$ cat src/rtl/exec_ins_loader_pkg.sv
// Shared definitions for the executor instruction memory and its host loader:
// default RAM geometry, opcode constants and the loader state encoding.
package exec_ins_loader_pkg;

  // Default instruction RAM geometry
  localparam int INS_RAM_DATA_WIDTH = 64;
  localparam int INS_RAM_DEPTH      = 16;

  // Opcode byte lives in [7:0] of every instruction; INS_NONE terminates the executor
  localparam logic [7:0] INS_NONE  = 8'h00;
  localparam logic [7:0] INS_LOAD  = 8'h01;
  localparam logic [7:0] INS_STORE = 8'h02;
  localparam logic [7:0] INS_EXEC  = 8'h03;

  // Loader state encoding
  localparam logic [1:0] ST_IDLE = 2'd0;
  localparam logic [1:0] ST_LOAD = 2'd1;
  localparam logic [1:0] ST_DONE = 2'd2;

  typedef enum logic [1:0] {
    IDLE = ST_IDLE,
    LOAD = ST_LOAD,
    DONE = ST_DONE
  } loader_state_e;

endpackage

$ cat src/rtl/exec_ins_sdp_ram.sv
// Simple dual-port instruction RAM: one write port, one registered read port,
// plus an output register when RD_LAT == 2. Read-before-write on address collision.
module exec_ins_sdp_ram #(
  parameter int DATA_W = 64,
  parameter int DEPTH  = 16,
  parameter int RD_LAT = 2
) (
  input  logic                     clk,
  input  logic                     rst,
  input  logic                     wr_en,
  input  logic [$clog2(DEPTH)-1:0] wr_addr,
  input  logic [DATA_W-1:0]        wr_data,
  input  logic                     rd_en,
  input  logic [$clog2(DEPTH)-1:0] rd_addr,
  output logic [DATA_W-1:0]        rd_data,
  output logic                     rd_vld
);

  logic [DATA_W-1:0] mem_q [DEPTH];
  logic [DATA_W-1:0] rd_q;
  logic              rd_vld_q;

  // Storage array: write and registered read share one process so a colliding read sees old data
  always_ff @(posedge clk) begin
    if (wr_en) begin
      mem_q[wr_addr] <= wr_data;
    end
    if (rd_en) begin
      rd_q <= mem_q[rd_addr];
    end
  end

  // First-stage valid strobe, one cycle behind the request
  always_ff @(posedge clk or posedge rst) begin
    if (rst) begin
      rd_vld_q <= 1'b0;
    end else begin
      rd_vld_q <= rd_en;
    end
  end

  generate
    if (RD_LAT == 2) begin : g_oreg
      logic [DATA_W-1:0] dout_q;
      logic              vld_q;

      // Output register: captures only on a valid first stage so the data holds between reads
      always_ff @(posedge clk or posedge rst) begin
        if (rst) begin
          dout_q <= '0;
          vld_q  <= 1'b0;
        end else begin
          vld_q <= rd_vld_q;
          if (rd_vld_q) begin
            dout_q <= rd_q;
          end
        end
      end

      assign rd_data = dout_q;
      assign rd_vld  = vld_q;
    end else begin : g_noreg
      logic seen_q;

      // The array register has no reset; mask it to zero until the first read after reset
      always_ff @(posedge clk or posedge rst) begin
        if (rst) begin
          seen_q <= 1'b0;
        end else if (rd_en) begin
          seen_q <= 1'b1;
        end
      end

      assign rd_data = seen_q ? rd_q : '0;
      assign rd_vld  = rd_vld_q;
    end
  endgenerate

endmodule

$ cat src/rtl/exec_ins_loader.sv
// Executor instruction memory with host loader. Host words are packed
// little-end-first into DATA_W-bit instructions and written to an SDP RAM;
// the executor reads through a fixed-latency port.
// Optional build macro EXEC_IM_GUARD_EN: reads at or beyond loaded_cnt return
// an INS_NONE instruction instead of raw RAM contents.
module exec_ins_loader
  import exec_ins_loader_pkg::*;
#(
  parameter int DATA_W = INS_RAM_DATA_WIDTH,
  parameter int DEPTH  = INS_RAM_DEPTH,
  parameter int HOST_W = 32,
  parameter int RD_LAT = 2
) (
  input  logic                     clk,
  input  logic                     sys_rst,
  input  logic                     load_start_pulse,
  input  logic [$clog2(DEPTH):0]   load_ins_cnt,
  input  logic                     host_vld,
  input  logic [HOST_W-1:0]        host_data,
  output logic                     host_rdy,
  output logic                     load_done_pulse,
  output logic [$clog2(DEPTH):0]   loaded_cnt,
  output logic                     rd_err,
  input  logic                     im_rd_en,
  input  logic [$clog2(DEPTH)-1:0] im_rd_addr,
  output logic [DATA_W-1:0]        im_dout,
  output logic                     im_dout_vld
);

  localparam int AW  = $clog2(DEPTH);
  localparam int CW  = AW + 1;
  localparam int WPI = DATA_W / HOST_W;
  localparam int WCW = (WPI > 1) ? $clog2(WPI) : 1;
  localparam logic [CW-1:0] DEPTH_C = CW'(DEPTH);

  loader_state_e     state_q;
  logic [CW-1:0]     target_q;
  logic [CW-1:0]     ins_ptr_q;
  logic [CW-1:0]     loaded_cnt_q;
  logic [WCW-1:0]    word_cnt_q;
  logic [DATA_W-1:0] pack_q;
  logic [DATA_W-1:0] pack_d;
  logic              done_pulse_q;
  logic              rd_err_q;

  logic [CW-1:0]     start_target;
  logic              word_fire;
  logic              last_word;
  logic              wr_en;
  logic [DATA_W-1:0] ram_dout;
  logic              ram_vld;

  // Requested count clamped to the RAM size
  assign start_target = (load_ins_cnt > DEPTH_C) ? DEPTH_C : load_ins_cnt;
  // A word presented together with a restart pulse is discarded
  assign word_fire    = host_vld && (state_q == LOAD) && !load_start_pulse;
  assign last_word    = (word_cnt_q == WCW'(WPI - 1));
  assign wr_en        = word_fire && last_word;

  // Next packed instruction: the current host word replaces slot word_cnt_q
  generate
    for (genvar gi = 0; gi < WPI; gi++) begin : g_pack
      assign pack_d[gi*HOST_W +: HOST_W] =
        (word_cnt_q == WCW'(gi)) ? host_data : pack_q[gi*HOST_W +: HOST_W];
    end
  endgenerate

  // Loader FSM with its counters and registered status outputs
  always_ff @(posedge clk or posedge sys_rst) begin
    if (sys_rst) begin
      state_q      <= IDLE;
      target_q     <= '0;
      ins_ptr_q    <= '0;
      word_cnt_q   <= '0;
      pack_q       <= '0;
      loaded_cnt_q <= '0;
      done_pulse_q <= 1'b0;
      rd_err_q     <= 1'b0;
    end else begin
      done_pulse_q <= 1'b0;

      if (load_start_pulse) begin
        rd_err_q <= 1'b0;
      end else if (im_rd_en && (state_q == LOAD)) begin
        rd_err_q <= 1'b1;
      end

      case (state_q)
        IDLE: begin
          if (load_start_pulse) begin
            target_q   <= start_target;
            ins_ptr_q  <= '0;
            word_cnt_q <= '0;
            state_q    <= (start_target == '0) ? DONE : LOAD;
          end
        end
        LOAD: begin
          if (load_start_pulse) begin
            target_q   <= start_target;
            ins_ptr_q  <= '0;
            word_cnt_q <= '0;
            state_q    <= (start_target == '0) ? DONE : LOAD;
          end else if (word_fire) begin
            pack_q <= pack_d;
            if (last_word) begin
              word_cnt_q <= '0;
              ins_ptr_q  <= ins_ptr_q + CW'(1);
              if ((ins_ptr_q + CW'(1)) == target_q) begin
                state_q <= DONE;
              end
            end else begin
              word_cnt_q <= word_cnt_q + WCW'(1);
            end
          end
        end
        DONE: begin
          state_q      <= IDLE;
          done_pulse_q <= 1'b1;
          loaded_cnt_q <= target_q;
        end
        default: state_q <= IDLE;
      endcase
    end
  end

  assign host_rdy        = (state_q == LOAD);
  assign load_done_pulse = done_pulse_q;
  assign loaded_cnt      = loaded_cnt_q;
  assign rd_err          = rd_err_q;

  exec_ins_sdp_ram #(
    .DATA_W (DATA_W),
    .DEPTH  (DEPTH),
    .RD_LAT (RD_LAT)
  ) u_ram (
    .clk     (clk),
    .rst     (sys_rst),
    .wr_en   (wr_en),
    .wr_addr (ins_ptr_q[AW-1:0]),
    .wr_data (pack_d),
    .rd_en   (im_rd_en),
    .rd_addr (im_rd_addr),
    .rd_data (ram_dout),
    .rd_vld  (ram_vld)
  );

  assign im_dout_vld = ram_vld;

`ifdef EXEC_IM_GUARD_EN
  logic oob_now;
  logic oob_out;
  logic oob0_q;

  assign oob_now = ({1'b0, im_rd_addr} >= loaded_cnt_q);

  // Out-of-range flag travels alongside the RAM read, holding between reads like the data
  always_ff @(posedge clk or posedge sys_rst) begin
    if (sys_rst) begin
      oob0_q <= 1'b0;
    end else if (im_rd_en) begin
      oob0_q <= oob_now;
    end
  end

  generate
    if (RD_LAT == 2) begin : g_oob2
      logic vld1_q;
      logic oob1_q;

      // Second flag stage matching the RAM output register
      always_ff @(posedge clk or posedge sys_rst) begin
        if (sys_rst) begin
          vld1_q <= 1'b0;
          oob1_q <= 1'b0;
        end else begin
          vld1_q <= im_rd_en;
          if (vld1_q) begin
            oob1_q <= oob0_q;
          end
        end
      end

      assign oob_out = oob1_q;
    end else begin : g_oob1
      assign oob_out = oob0_q;
    end
  endgenerate

  assign im_dout = oob_out ? {{(DATA_W-8){1'b0}}, INS_NONE} : ram_dout;
`else
  assign im_dout = ram_dout;
`endif

endmodule

$ cat config.mk
export PLATFORM = ihp-sg13g2
export DESIGN_NAME = exec_ins_loader
export DESIGN_NICKNAME = d
export VERILOG_FILES = /design/src/rtl/exec_ins_loader_pkg.sv /design/src/rtl/exec_ins_sdp_ram.sv /design/src/rtl/exec_ins_loader.sv
export SDC_FILE = /design/constraint.sdc
export NUM_CORES = 1
export LEC_CHECK = 0
export ABC_AREA = 1
export BUFFER_PORTS_ARGS = -buffer_cell sg13g2_buf_4
export CAP_MARGIN = 5
export CORE_UTILIZATION = 56
export DETAILED_ROUTE_END_ITERATION = 8
export PLACE_DENSITY_LB_ADDON = 0.2
export SYNTH_ARGS = -nofsm -noshare
export SYNTH_HDL_FRONTEND = slang
export SYNTH_SLANG_ARGS = --single-unit
$ cat constraint.sdc
create_clock -name clk -period 3.3 [get_ports clk]
set_input_delay 0.495 -clock clk [delete_from_list [all_inputs] [get_ports clk]]
set_output_delay 0.495 -clock clk [all_outputs]
set_load 0.005 [all_outputs]
# Yosys cells after proc, flatten, opt, wreduce, memory -nomap -nowiden
# Memory sizes are Yosys's and may differ from the RTL's. A register that Yosys moved wholly into a read port is not among the register bits.
# Index checks and enable logic that the tools add are counted.
# op_classes
addsub,2
order_cmp,1
eq_ne,7
muxes,25
bitwise,1
reduce_logical,15
# ops
operator,n
two-way mux 32 bit,2
two-way mux 5 bit,5
two-way mux 2 bit,6
one-hot mux 5 bit (2 select lines),1
two-way mux 1 bit,9
"inequality test 3 x 2 -> 1 bit, second input constant",3
AND reduction 4 bit,2
AND reduction 3 bit,2
"adder 5 x 1 -> 5 bit, second input constant",1
== test 5 bit,1
"> comparator 5 bit, second input constant",1
zero test 5 bit,1
logical AND 1 bit,4
one-hot mux 2 bit (2 select lines),1
nonzero test 2 bit,2
"== test 2 x 1 -> 1 bit, second input constant",1
"== test 2 bit, second input constant",1
zero test 2 bit,1
"inequality test 2 bit, second input constant",1
one-hot mux 1 bit (2 select lines),1
AND reduction 2 bit,1
OR reduction 2 bit,1
"adder 1 bit, second input constant",1
zero test 1 bit,1
inverter 1 bit,1
# totals
register_bits,150
ramBits,1024
in_bits,46
n_memories,1
# mem_list
memory,depth,width,rd,rd_ports_with_merged_regs,wr,line_no,rtl
u_ram.mem_q,16,64,1,1,1,exec_ins_sdp_ram.sv:19,logic [DATA_W-1:0] mem_q [DEPTH];

# Longest topological paths before layout
# Gate-level depths: netlist (run 1).
# logic_depth
depth_word,7
mapped_depth,18
depth_no_buf,12

# Hierarchy
# Synthesis (run 1) repeated with hierarchy kept, for this count alone.
# hier_totals
hier_cells,7112
area_unflattened_um2,118874.0
# by_module_without_submodules
mod,n_inst,cells_per_inst,area_each_um2
exec_ins_sdp_ram,1,6572,110582.2
exec_ins_loader,1,540,8291.8

# Worst setup path after synthesis (run 1)
# No wires, ideal clock.
# synth_timing
path_type,input -> register
from,input load_start_pulse
to,memory u_ram.mem_q[5][54]
t_arrival_ns,1.568
required_ns,3.174
setup_slack_ns,1.605
stages,17
path_buffers,6
cell_sequence,nor2_2 > nand2_2 > inv_4 > nand2_2 > buf_4 > inv_4 > nand2_2 > buf_8 > inv_2 > and3_2 > buf_8 > and2_1 > buf_8 > buf_16 > buf_16 > nand2_1 > o21ai_1
# synth_via
elab_chain_cells,5
# synth_rtl
element,line_no,rtl
start: declaration,exec_ins_loader.sv:16,"input logic load_start_pulse,"
zero test 1 bit,exec_ins_loader.sv:56,assign word_fire = host_vld && (state_q == LOAD) && !load_start_pulse;
logical AND 1 bit,exec_ins_loader.sv:56,
logical AND 1 bit,exec_ins_loader.sv:58,assign wr_en = word_fire && last_word;
two-way mux 1 bit,exec_ins_sdp_ram.sv:25,if (wr_en) begin
two-way mux 1 bit (implied by the code),exec_ins_sdp_ram.sv:26,mem_q[wr_addr] <= wr_data;
end: declaration,exec_ins_sdp_ram.sv:19,
# Every way passes these cells.

# Worst setup path after layout (run 1)
# layout_timing
from,register state_q[1]
to,memory u_ram.mem_q[13][35]
# layout_via
elab_chain_cells,6
# layout_rtl
element,line_no,rtl
start: declaration,exec_ins_loader.sv:36,loader_state_e state_q;
start signal: assignment,exec_ins_loader.sv:94,state_q <= (start_target == '0) ? DONE : LOAD;
start signal: assignment,exec_ins_loader.sv:102,state_q <= (start_target == '0) ? DONE : LOAD;
== test 2 x 1 -> 1 bit,exec_ins_loader.sv:56,
logical AND 1 bit (2 in a row),exec_ins_loader.sv:56,
logical AND 1 bit,exec_ins_loader.sv:58,
two-way mux 1 bit,exec_ins_sdp_ram.sv:25,
two-way mux 1 bit (implied by the code),exec_ins_sdp_ram.sv:26,
# Every way passes these cells.

==> results.json, run 1 <==
{
  "criticalPathCategory": "flip-flop to flip-flop",
  "drt.antenna.violating_nets": 0,
  "critPathArrivalTime_ns": 2.56,
  "grt_pass1_wl_mm": 363,
  "firstDrtPassIters": 5,
  "ctsHtreeMaxLevel": 5,
  "relSlewSlack_pct": 75.1,
  "netlist_instances": 6865,
  "placement.cell_area_um2": 117000,
  "violations": "max-fanout violations",
  "cp_slowest_cell": "and2_1",
  "cts_sinks": 1238,
  "p_clk_share_pct": 34.5,
  "required_ns": 3.58,
  "endpoint_kind": "flip-flop",
  "grt_antenna_before_repair": 0,
  "seq_area_frac_synth_pct": 55.0,
  "design.die.area_um2": 229000,
  "cts_resized": 0,
  "drv_cap": 0,
  "wl_metal4_mm": 9.56,
  "combPwrFrac_pct": 11.8,
  "drv_fanout": 1,
  "fin_worst_skew_ns": 0.0118,
  "power.internal_uw": 31600,
  "grt.metal3_usage_pct": 24.0,
  "power_density_nw_per_um2": 317,
  "metal3_length_mm": 119,
  "grt_busiest_layer": "Metal2",
  "vdd_drop_max_mv": 17.8,
  "synth_area_um2": 110000,
  "use_metal2_pct": 30.0,
  "numCtsBuffers": 204,
  "routedWlPerCell_um": 28.4,
  "p_leak_uw": 5.09,
  "cts_setup_buffers": 0,
  "route.detailed.vias_per_inst": 5.84,
  "wl_mm": 243,
  "vias": 49900,
  "fin_crit_ns": 2.28,
  "min_path_cells": 3,
  "clkSlewWorstSetupHoldPaths_ns": 0.02,
  "grt_pass1_vias": 49200,
  "setup_viol": 0,
  "worstPathMaxFanout": 8,
  "hold_path.class": "primary input to flip-flop",
  "p_sw_share_pct": 21.5,
  "clockBufferDepth": 4,
  "whs_ns": 0.257,
  "hold_viol": 0,
  "power.switching_uw": 8660,
  "final_common_cell": "o21ai_1",
  "dr.first_iter.drc_count": 2978,
  "slew_viol_final": 0,
  "avgSynthCellArea_um2": 16.1,
  "clk_latency_ns": 0.42,
  "initial_core_util_pct": 56.2,
  "nets": 8585,
  "tap_cells": 0,
  "cp_common_cell": "nand2_2",
  "grt_start_max_net_pins": 17,
  "utilization_pct": 64.7,
  "overflow": 0,
  "grt.metal4_usage_pct": 0.231,
  "finalSetupTns_ns": 0,
  "areaGrowthSynthToFinish_pct": 15.1,
  "gp_congestion": 0.510,
  "final_area_um2": 127000,
  "r2r_cells": 15,
  "tightest_slew_ns": 0.624,
  "layout_common_cells": "o21ai_1, dfrbpq_1, tiehi",
  "fmax_ghz": 0.440,
  "grtUsageTotal_pct": 13.5,
  "cp_cell_sequence": "nor2_2, nand2_2, inv_4, nand2_2, inv_4, nand2_2, buf_1, inv_2, and3_2, and2_1, buf_2, buf_1, buf_1, nand2_2, o21ai_1",
  "drcViolationCount": 0,
  "ios": 119,
  "power.total_uw": 40300,
  "cpPeakStageDelay_ns": 0.36,
  "fin_crit_sh_pct": 68.9,
  "dpl.hpwl_mm": 187,
  "cts_tree": "built",
  "critPathLaunchType": "flip-flop",
  "wl_metal2_mm": 114,
  "diodes": 0,
  "synth_cell_type_count": 29,
  "ys_seq_elements": 1238,
  "core_um2": 196000,
  "drive_gt1_share_pct": 6.15,
  "pwr-share-seq_pct": 53.8,
  "cts_root_buf": "buf_16",
  "yosys_warnings": 1,
  "die_w_um": 479,
  "rsz0062_at_grt": "false",
  "hold_buffers": 0,
  "rows": 117,
  "status": "finished, violations left",
  "io_buffers": 118,
  "die_h_um": 479
}
[final cells by class]
cell class	instances	area (µm²)
Fill cell	9712	69200
Clock inverter	1	7.26
Timing Repair Buffer	995	8310
Multi-Input combinational cell	4177	36100
Sequential cell	1238	60600
Clock buffer	209	9480
Tie cell	1088	7900
Inverter	835	4560
[flip-flops by register name (all words and copies together), names as in the netlist]
| register | flops |
|---|---|
| load_done_pulse | 1 |
| loaded_cnt | 5 |
| target_q | 5 |
| u_ram.rd_vld | 1 |
| pack_q | 64 |
| u_ram.rd_q | 64 |
| last_word | 1 |
| u_ram.mem_q | 1024 |
| ins_ptr_q | 5 |
| u_ram.rd_data | 64 |
| state_q | 2 |
| rd_err | 1 |
| u_ram.rd_vld_q | 1 |
[per-stage QoR]
step | std cells | setup WS (ns)
finish | 8543 | 1.02
global route | 8543 | 0.899
CTS | 8543 | 1.06
detailed placement | 8333 | 0.679
global placement | 8333 | 0.748
floorplan | 7952 | 0.0410
[kinds of logic after synthesis]
logic type / share of synthesized area [%]
XOR/XNOR: 0.0526
flip-flops: 55.0
AO/OA/AOI/OAI: 19.7
buffers and inverters: 12.3
multiplexers: 0.164
other: 0.00658
AND/OR/NAND/NOR: 12.8
[layer usage]
layer / up-vias / share of wire (%)
Metal2: 22800 / 47
Metal3: 1447 / 49
Metal1: 25600 / -
Metal4: 19 / 3.9
Metal5: - / 0.16
[path summary, 6_finish.rpt]
| path | endpoint | start | slack [ns] |
|---|---|---|---|
| hold / removal | target_q[3]$_DFFE_PP0P_ | load_ins_cnt[3] | 0.26 |
| min in group asynchronous | pack_q[5]$_DFFE_PP0P_ | sys_rst | 0.83 |
| max in group asynchronous | loaded_cnt[0]$_DFFE_PP0P_ | sys_rst | 1.88 |
| hold reg to reg | u_ram.mem_q[7][40]$_DFFE_PP_ | u_ram.mem_q[7][40]$_DFFE_PP_ | 0.29 |
| setup reg to reg | u_ram.mem_q[13][35]$_DFFE_PP_ | state_q[1]$_DFFE_PP0P_ | 1.02 |
| setup / recovery | u_ram.mem_q[13][35]$_DFFE_PP_ | state_q[1]$_DFFE_PP0P_ | 1.02 |
[power by group through the flow]
| stage | logic, µW | registers, µW | clock network, µW |
|---|---|---|---|
| 2_1_floorplan | 3060 | 21600 | 0 |
| 3_3_place_gp | 4550 | 21700 | 0 |
| 3_5_place_dp | 4640 | 21800 | 0 |
| 4_1_cts | 4690 | 21600 | 13900 |
| 5_1_grt | 5280 | 21700 | 14400 |
| 6_report | 4740 | 21700 | 13900 |
[Yosys cell counts]
master    number  share of area, %
nand3b_1      54              0.62
inv_4          2             0.020
nor3_2         2             0.030
nor2_1       472               3.1
buf_8        156               3.3
nor2_2         2             0.020
nand2b_1       8             0.066
buf_4         34              0.45
dfrbpq_1    1238                55
mux2_1        10              0.16
buf_16        39               1.6
buf_1        215               1.4
tiehi          1            0.0066
inv_1        832               4.1
and2_1        14              0.12
inv_2          1            0.0066
nand2_2      131               1.3
nand2_1      877               5.8
or2_1          1            0.0082
buf_2        170               1.4
xor2_1         2             0.026
xnor2_1        2             0.026
nand3_1      199               1.6
and3_2         1             0.012
nor4_1         1            0.0099
a21oi_1      979               8.1
o21ai_1     1410                12
a22oi_1        2             0.020
and3_1        10              0.12
[critical path, delay by kind of cell (launching register included)]
kind,cells,cell delay [ns]
compound gates,1,0.05
buf+inv,7,0.97
flops,1,0.20
simple gates,7,0.92
No activity file was read; power rests on OpenSTA's default activity.
==> run 2, diff against run 1 <==
--- a/config.mk
+++ b/config.mk
@@ -5,10 +5,10 @@
 export SDC_FILE = /design/constraint.sdc
 export NUM_CORES = 1
 export LEC_CHECK = 0
-export ABC_AREA = 1
+export ABC_AREA = 0
 export BUFFER_PORTS_ARGS = -buffer_cell sg13g2_buf_4
 export CAP_MARGIN = 5
-export CORE_UTILIZATION = 56
+export CORE_UTILIZATION = 55
 export DETAILED_ROUTE_END_ITERATION = 8
 export PLACE_DENSITY_LB_ADDON = 0.2
 export SYNTH_ARGS = -nofsm -noshare
==> constraint.sdc (replaced) <==
create_clock -name clk -period 2 [get_ports clk]
set_input_delay 0.3 -clock clk [delete_from_list [all_inputs] [get_ports clk]]
set_output_delay 0.3 -clock clk [all_outputs]
set_load 0.005 [all_outputs]
==> run 2 against run 1 <==
Against the previous run:
- the flow still finishes with violations (max-fanout violations)
- maximum frequency is 22% higher
- die area decreased by 5.7%
- critical path depth shrank 7
- wire length shrank 18%
- via count is 21% lower
- global-route usage decreased by 1.7 points
- cell count is 23% lower
- utilization grew 1.4 points
- largest power group unchanged
- highest routed layer unchanged
==> results.json, run 2 <==
{
  "reg2reg_setup_slack_ns": 0.14,
  "wl_mm": 200,
  "areaGrowthSynthToFinish_pct": 19.4,
  "synth_cell_type_count": 33,
  "rr_startpoint": "state_q[1]$_DFFE_PP0P_",
  "final_cells": 6564,
  "cts_root_buf": "buf_16",
  "diodes": 0,
  "setup_viol": 0,
  "yosysMostFrequentCell": "dfrbpq_1",
  "dpl.hpwl_mm": 152,
  "grt_antenna_before_repair": 1,
  "overflow": 0,
  "grtUsageTotal_pct": 11.8,
  "drt.antenna.violating_nets": 0,
  "gp_congestion": 0.485,
  "vdd_drop_max_mv": 12.8,
  "grt_start_max_net_pins": 17,
  "r2r-end": "u_ram.mem_q[1][39]$_DFFE_PP_",
  "synth_area_leader_cell": "dfrbpq_1",
  "fin_crit_sh_pct": 92.9,
  "grt_pass1_vias": 40500,
  "synth_commonest_cells": "dfrbpq_1, nand2_1, o21ai_1, a21oi_1, nor2_1",
  "largest_reg_flops": 1024,
  "critPathLaunchType": "flip-flop",
  "wl_metal4_mm": 4.70,
  "firstDrtPassIters": 5,
  "power_density_nw_per_um2": 513,
  "clk_latency_ns": 0.42,
  "netlist_instances": 4859,
  "hp-start": "im_rd_en",
  "criticalPathCategory": "flip-flop to flip-flop",
  "tightest_slew_ns": 0.536,
  "ys_seq_elements": 1238,
  "seq_area_frac_synth_pct": 59.6,
  "synth.top_cell.area_share_pct": 59.6,
  "io_buffers": 118,
  "layout_common_cells": "dfrbpq_1, tiehi, nand2_1",
  "synth_area_leaders": "dfrbpq_1, mux4_1, o21ai_1",
  "wl_metal2_mm": 104,
  "ctsHtreeMaxLevel": 5,
  "hold_path.class": "primary input to flip-flop",
  "endpoint_kind": "flip-flop",
  "critPathArrivalTime_ns": 2.13,
  "drv_cap": 0,
  "required_ns": 2.27,
  "largest-register": "u_ram.mem_q",
  "avgSynthCellArea_um2": 20.9,
  "startpoint": "state_q[1]$_DFFE_PP0P_",
  "synth_area_um2": 102000,
  "dr.first_iter.drc_count": 1948,
  "ios": 119,
  "core_um2": 183000,
  "synthFlopType": "dfrbpq_1",
  "slew_viol_final": 0,
  "die_w_um": 465,
  "drive_gt1_share_pct": 8.81,
  "drv_fanout": 1,
  "cts_tree": "built",
  "numCtsBuffers": 204,
  "yosys_warnings": 1,
  "nets": 6606,
  "rsz0062_at_grt": "false",
  "grt_pass1_wl_mm": 300,
  "worstPathMaxFanout": 8,
  "relSlewSlack_pct": 78.6,
  "fmax_ghz": 0.538,
  "design.die.area_um2": 216000,
  "tap_cells": 0,
  "clockBufferDepth": 4,
  "route.detailed.vias_per_inst": 6.01,
  "vias": 39500,
  "fin_crit_ns": 1.86,
  "worstSetupEndpoint": "u_ram.mem_q[1][39]$_DFFE_PP_",
  "routedWlPerCell_um": 30.4,
  "utilization_pct": 66.2,
  "initial_core_util_pct": 55.4,
  "r2r_cells": 8,
  "fin_worst_skew_ns": 0.0130,
  "hold_viol": 0,
  "die_h_um": 465,
  "cts_sinks": 1238,
  "clkSlewWorstSetupHoldPaths_ns": 0.02,
  "violations": "max-fanout violations",
  "cts_setup_buffers": 0,
  "final_common_cell": "dfrbpq_1",
  "drcViolationCount": 0,
  "fillers": 8350,
  "rows": 113,
  "whs_ns": 0.132,
  "status": "finished, violations left",
  "metal3_length_mm": 90.4,
  "p_leak_uw": 4.73,
  "dp.cells": 6349,
  "finalSetupTns_ns": 0
}
-- run 2: worst max-delay path: stages, from the launching register on --
cell and delay [ns]:
dfrbpq_1 0.22, nand2b_1 0.24, inv_2 0.08, nand2b_1 0.21, or4_1 0.47, buf_2 0.23
buf_1 0.15, nand2_1 0.07, o21ai_1 0.05
-- run 2: power breakdown --
| part | internal, µW | switching, µW |
|---|---|---|
| sequential | 35100 | 429 |
| combinational | 1630 | 2410 |
| clock | 15200 | 7510 |
| total | 52000 | 10400 |
-- run 2: per-layer routing --
metal   GRT usage (%)  up-vias  share of wire, %
Metal3           19.6      710                45
Metal1              -    20400                 -
Metal2           28.0    18300                52
Metal4          0.115        5               2.4
Metal5              0        -             0.036
-- run 2: final cells by class --
type                       instances  area, µm²  share of cell area (%)
sequential                      1238      60600                    50.0
multi-input combinational       3078      34300                    28.2
clock buffer                     209       9480                    7.81
timing repair buffer             941       9050                    7.45
tie                             1088       7900                    6.50
inverter                           9       52.6                  0.0433
clock inverter                     1       7.26                 0.00598
-- run 2: worst min-delay path by stage --
stage | slack, ns | to | cells after the start
detailed placement | 0.28 | u_ram.mem_q[3][8]$_DFFE_PP_ | 2
floorplan | 0.19 | u_ram.rd_vld$_DFF_PP0_ | 0
finish | 0.13 | u_ram.rd_q[57]$_DFFE_PP_ | 2
global route | 0.03 | u_ram.rd_q[57]$_DFFE_PP_ | 2
global placement | 0.27 | u_ram.mem_q[6][54]$_DFFE_PP_ | 2
CTS | 0.0002 | target_q[4]$_DFFE_PP0P_ | 2
-- run 2: repair_timing --
action | in CTS | in global routing
endpoints found under the setup margin | 0 | 5
hold endpoints to repair | 4 | 1
resized for setup | 0 | 1
hold buffers | 4 | 1
-- run 2: metrics by stage --
step | area, µm² | worst slack [ns] | total power (µW)
2_1_floorplan | 110000 | 0.188 | 38400
3_3_place_gp | 112000 | 0.0912 | 39700
3_5_place_dp | 112000 | 0.0379 | 39800
4_1_cts | 121000 | 0.160 | 62400
5_1_grt | 121000 | 0.00585 | 63800
6_report | 121000 | 0.143 | 62300
-- run 2: cell families after synthesis --
| logic type | Yosys count | share of synthesized area [%] |
|---|---|---|
| mux | 406 | 11.6 |
| simple gates | 1349 | 9.96 |
| other cells | 1 | 0.00714 |
| flops | 1238 | 59.6 |
| compound gates | 1318 | 12.0 |
| buf+inv | 542 | 6.66 |
| xor+xnor | 5 | 0.0714 |
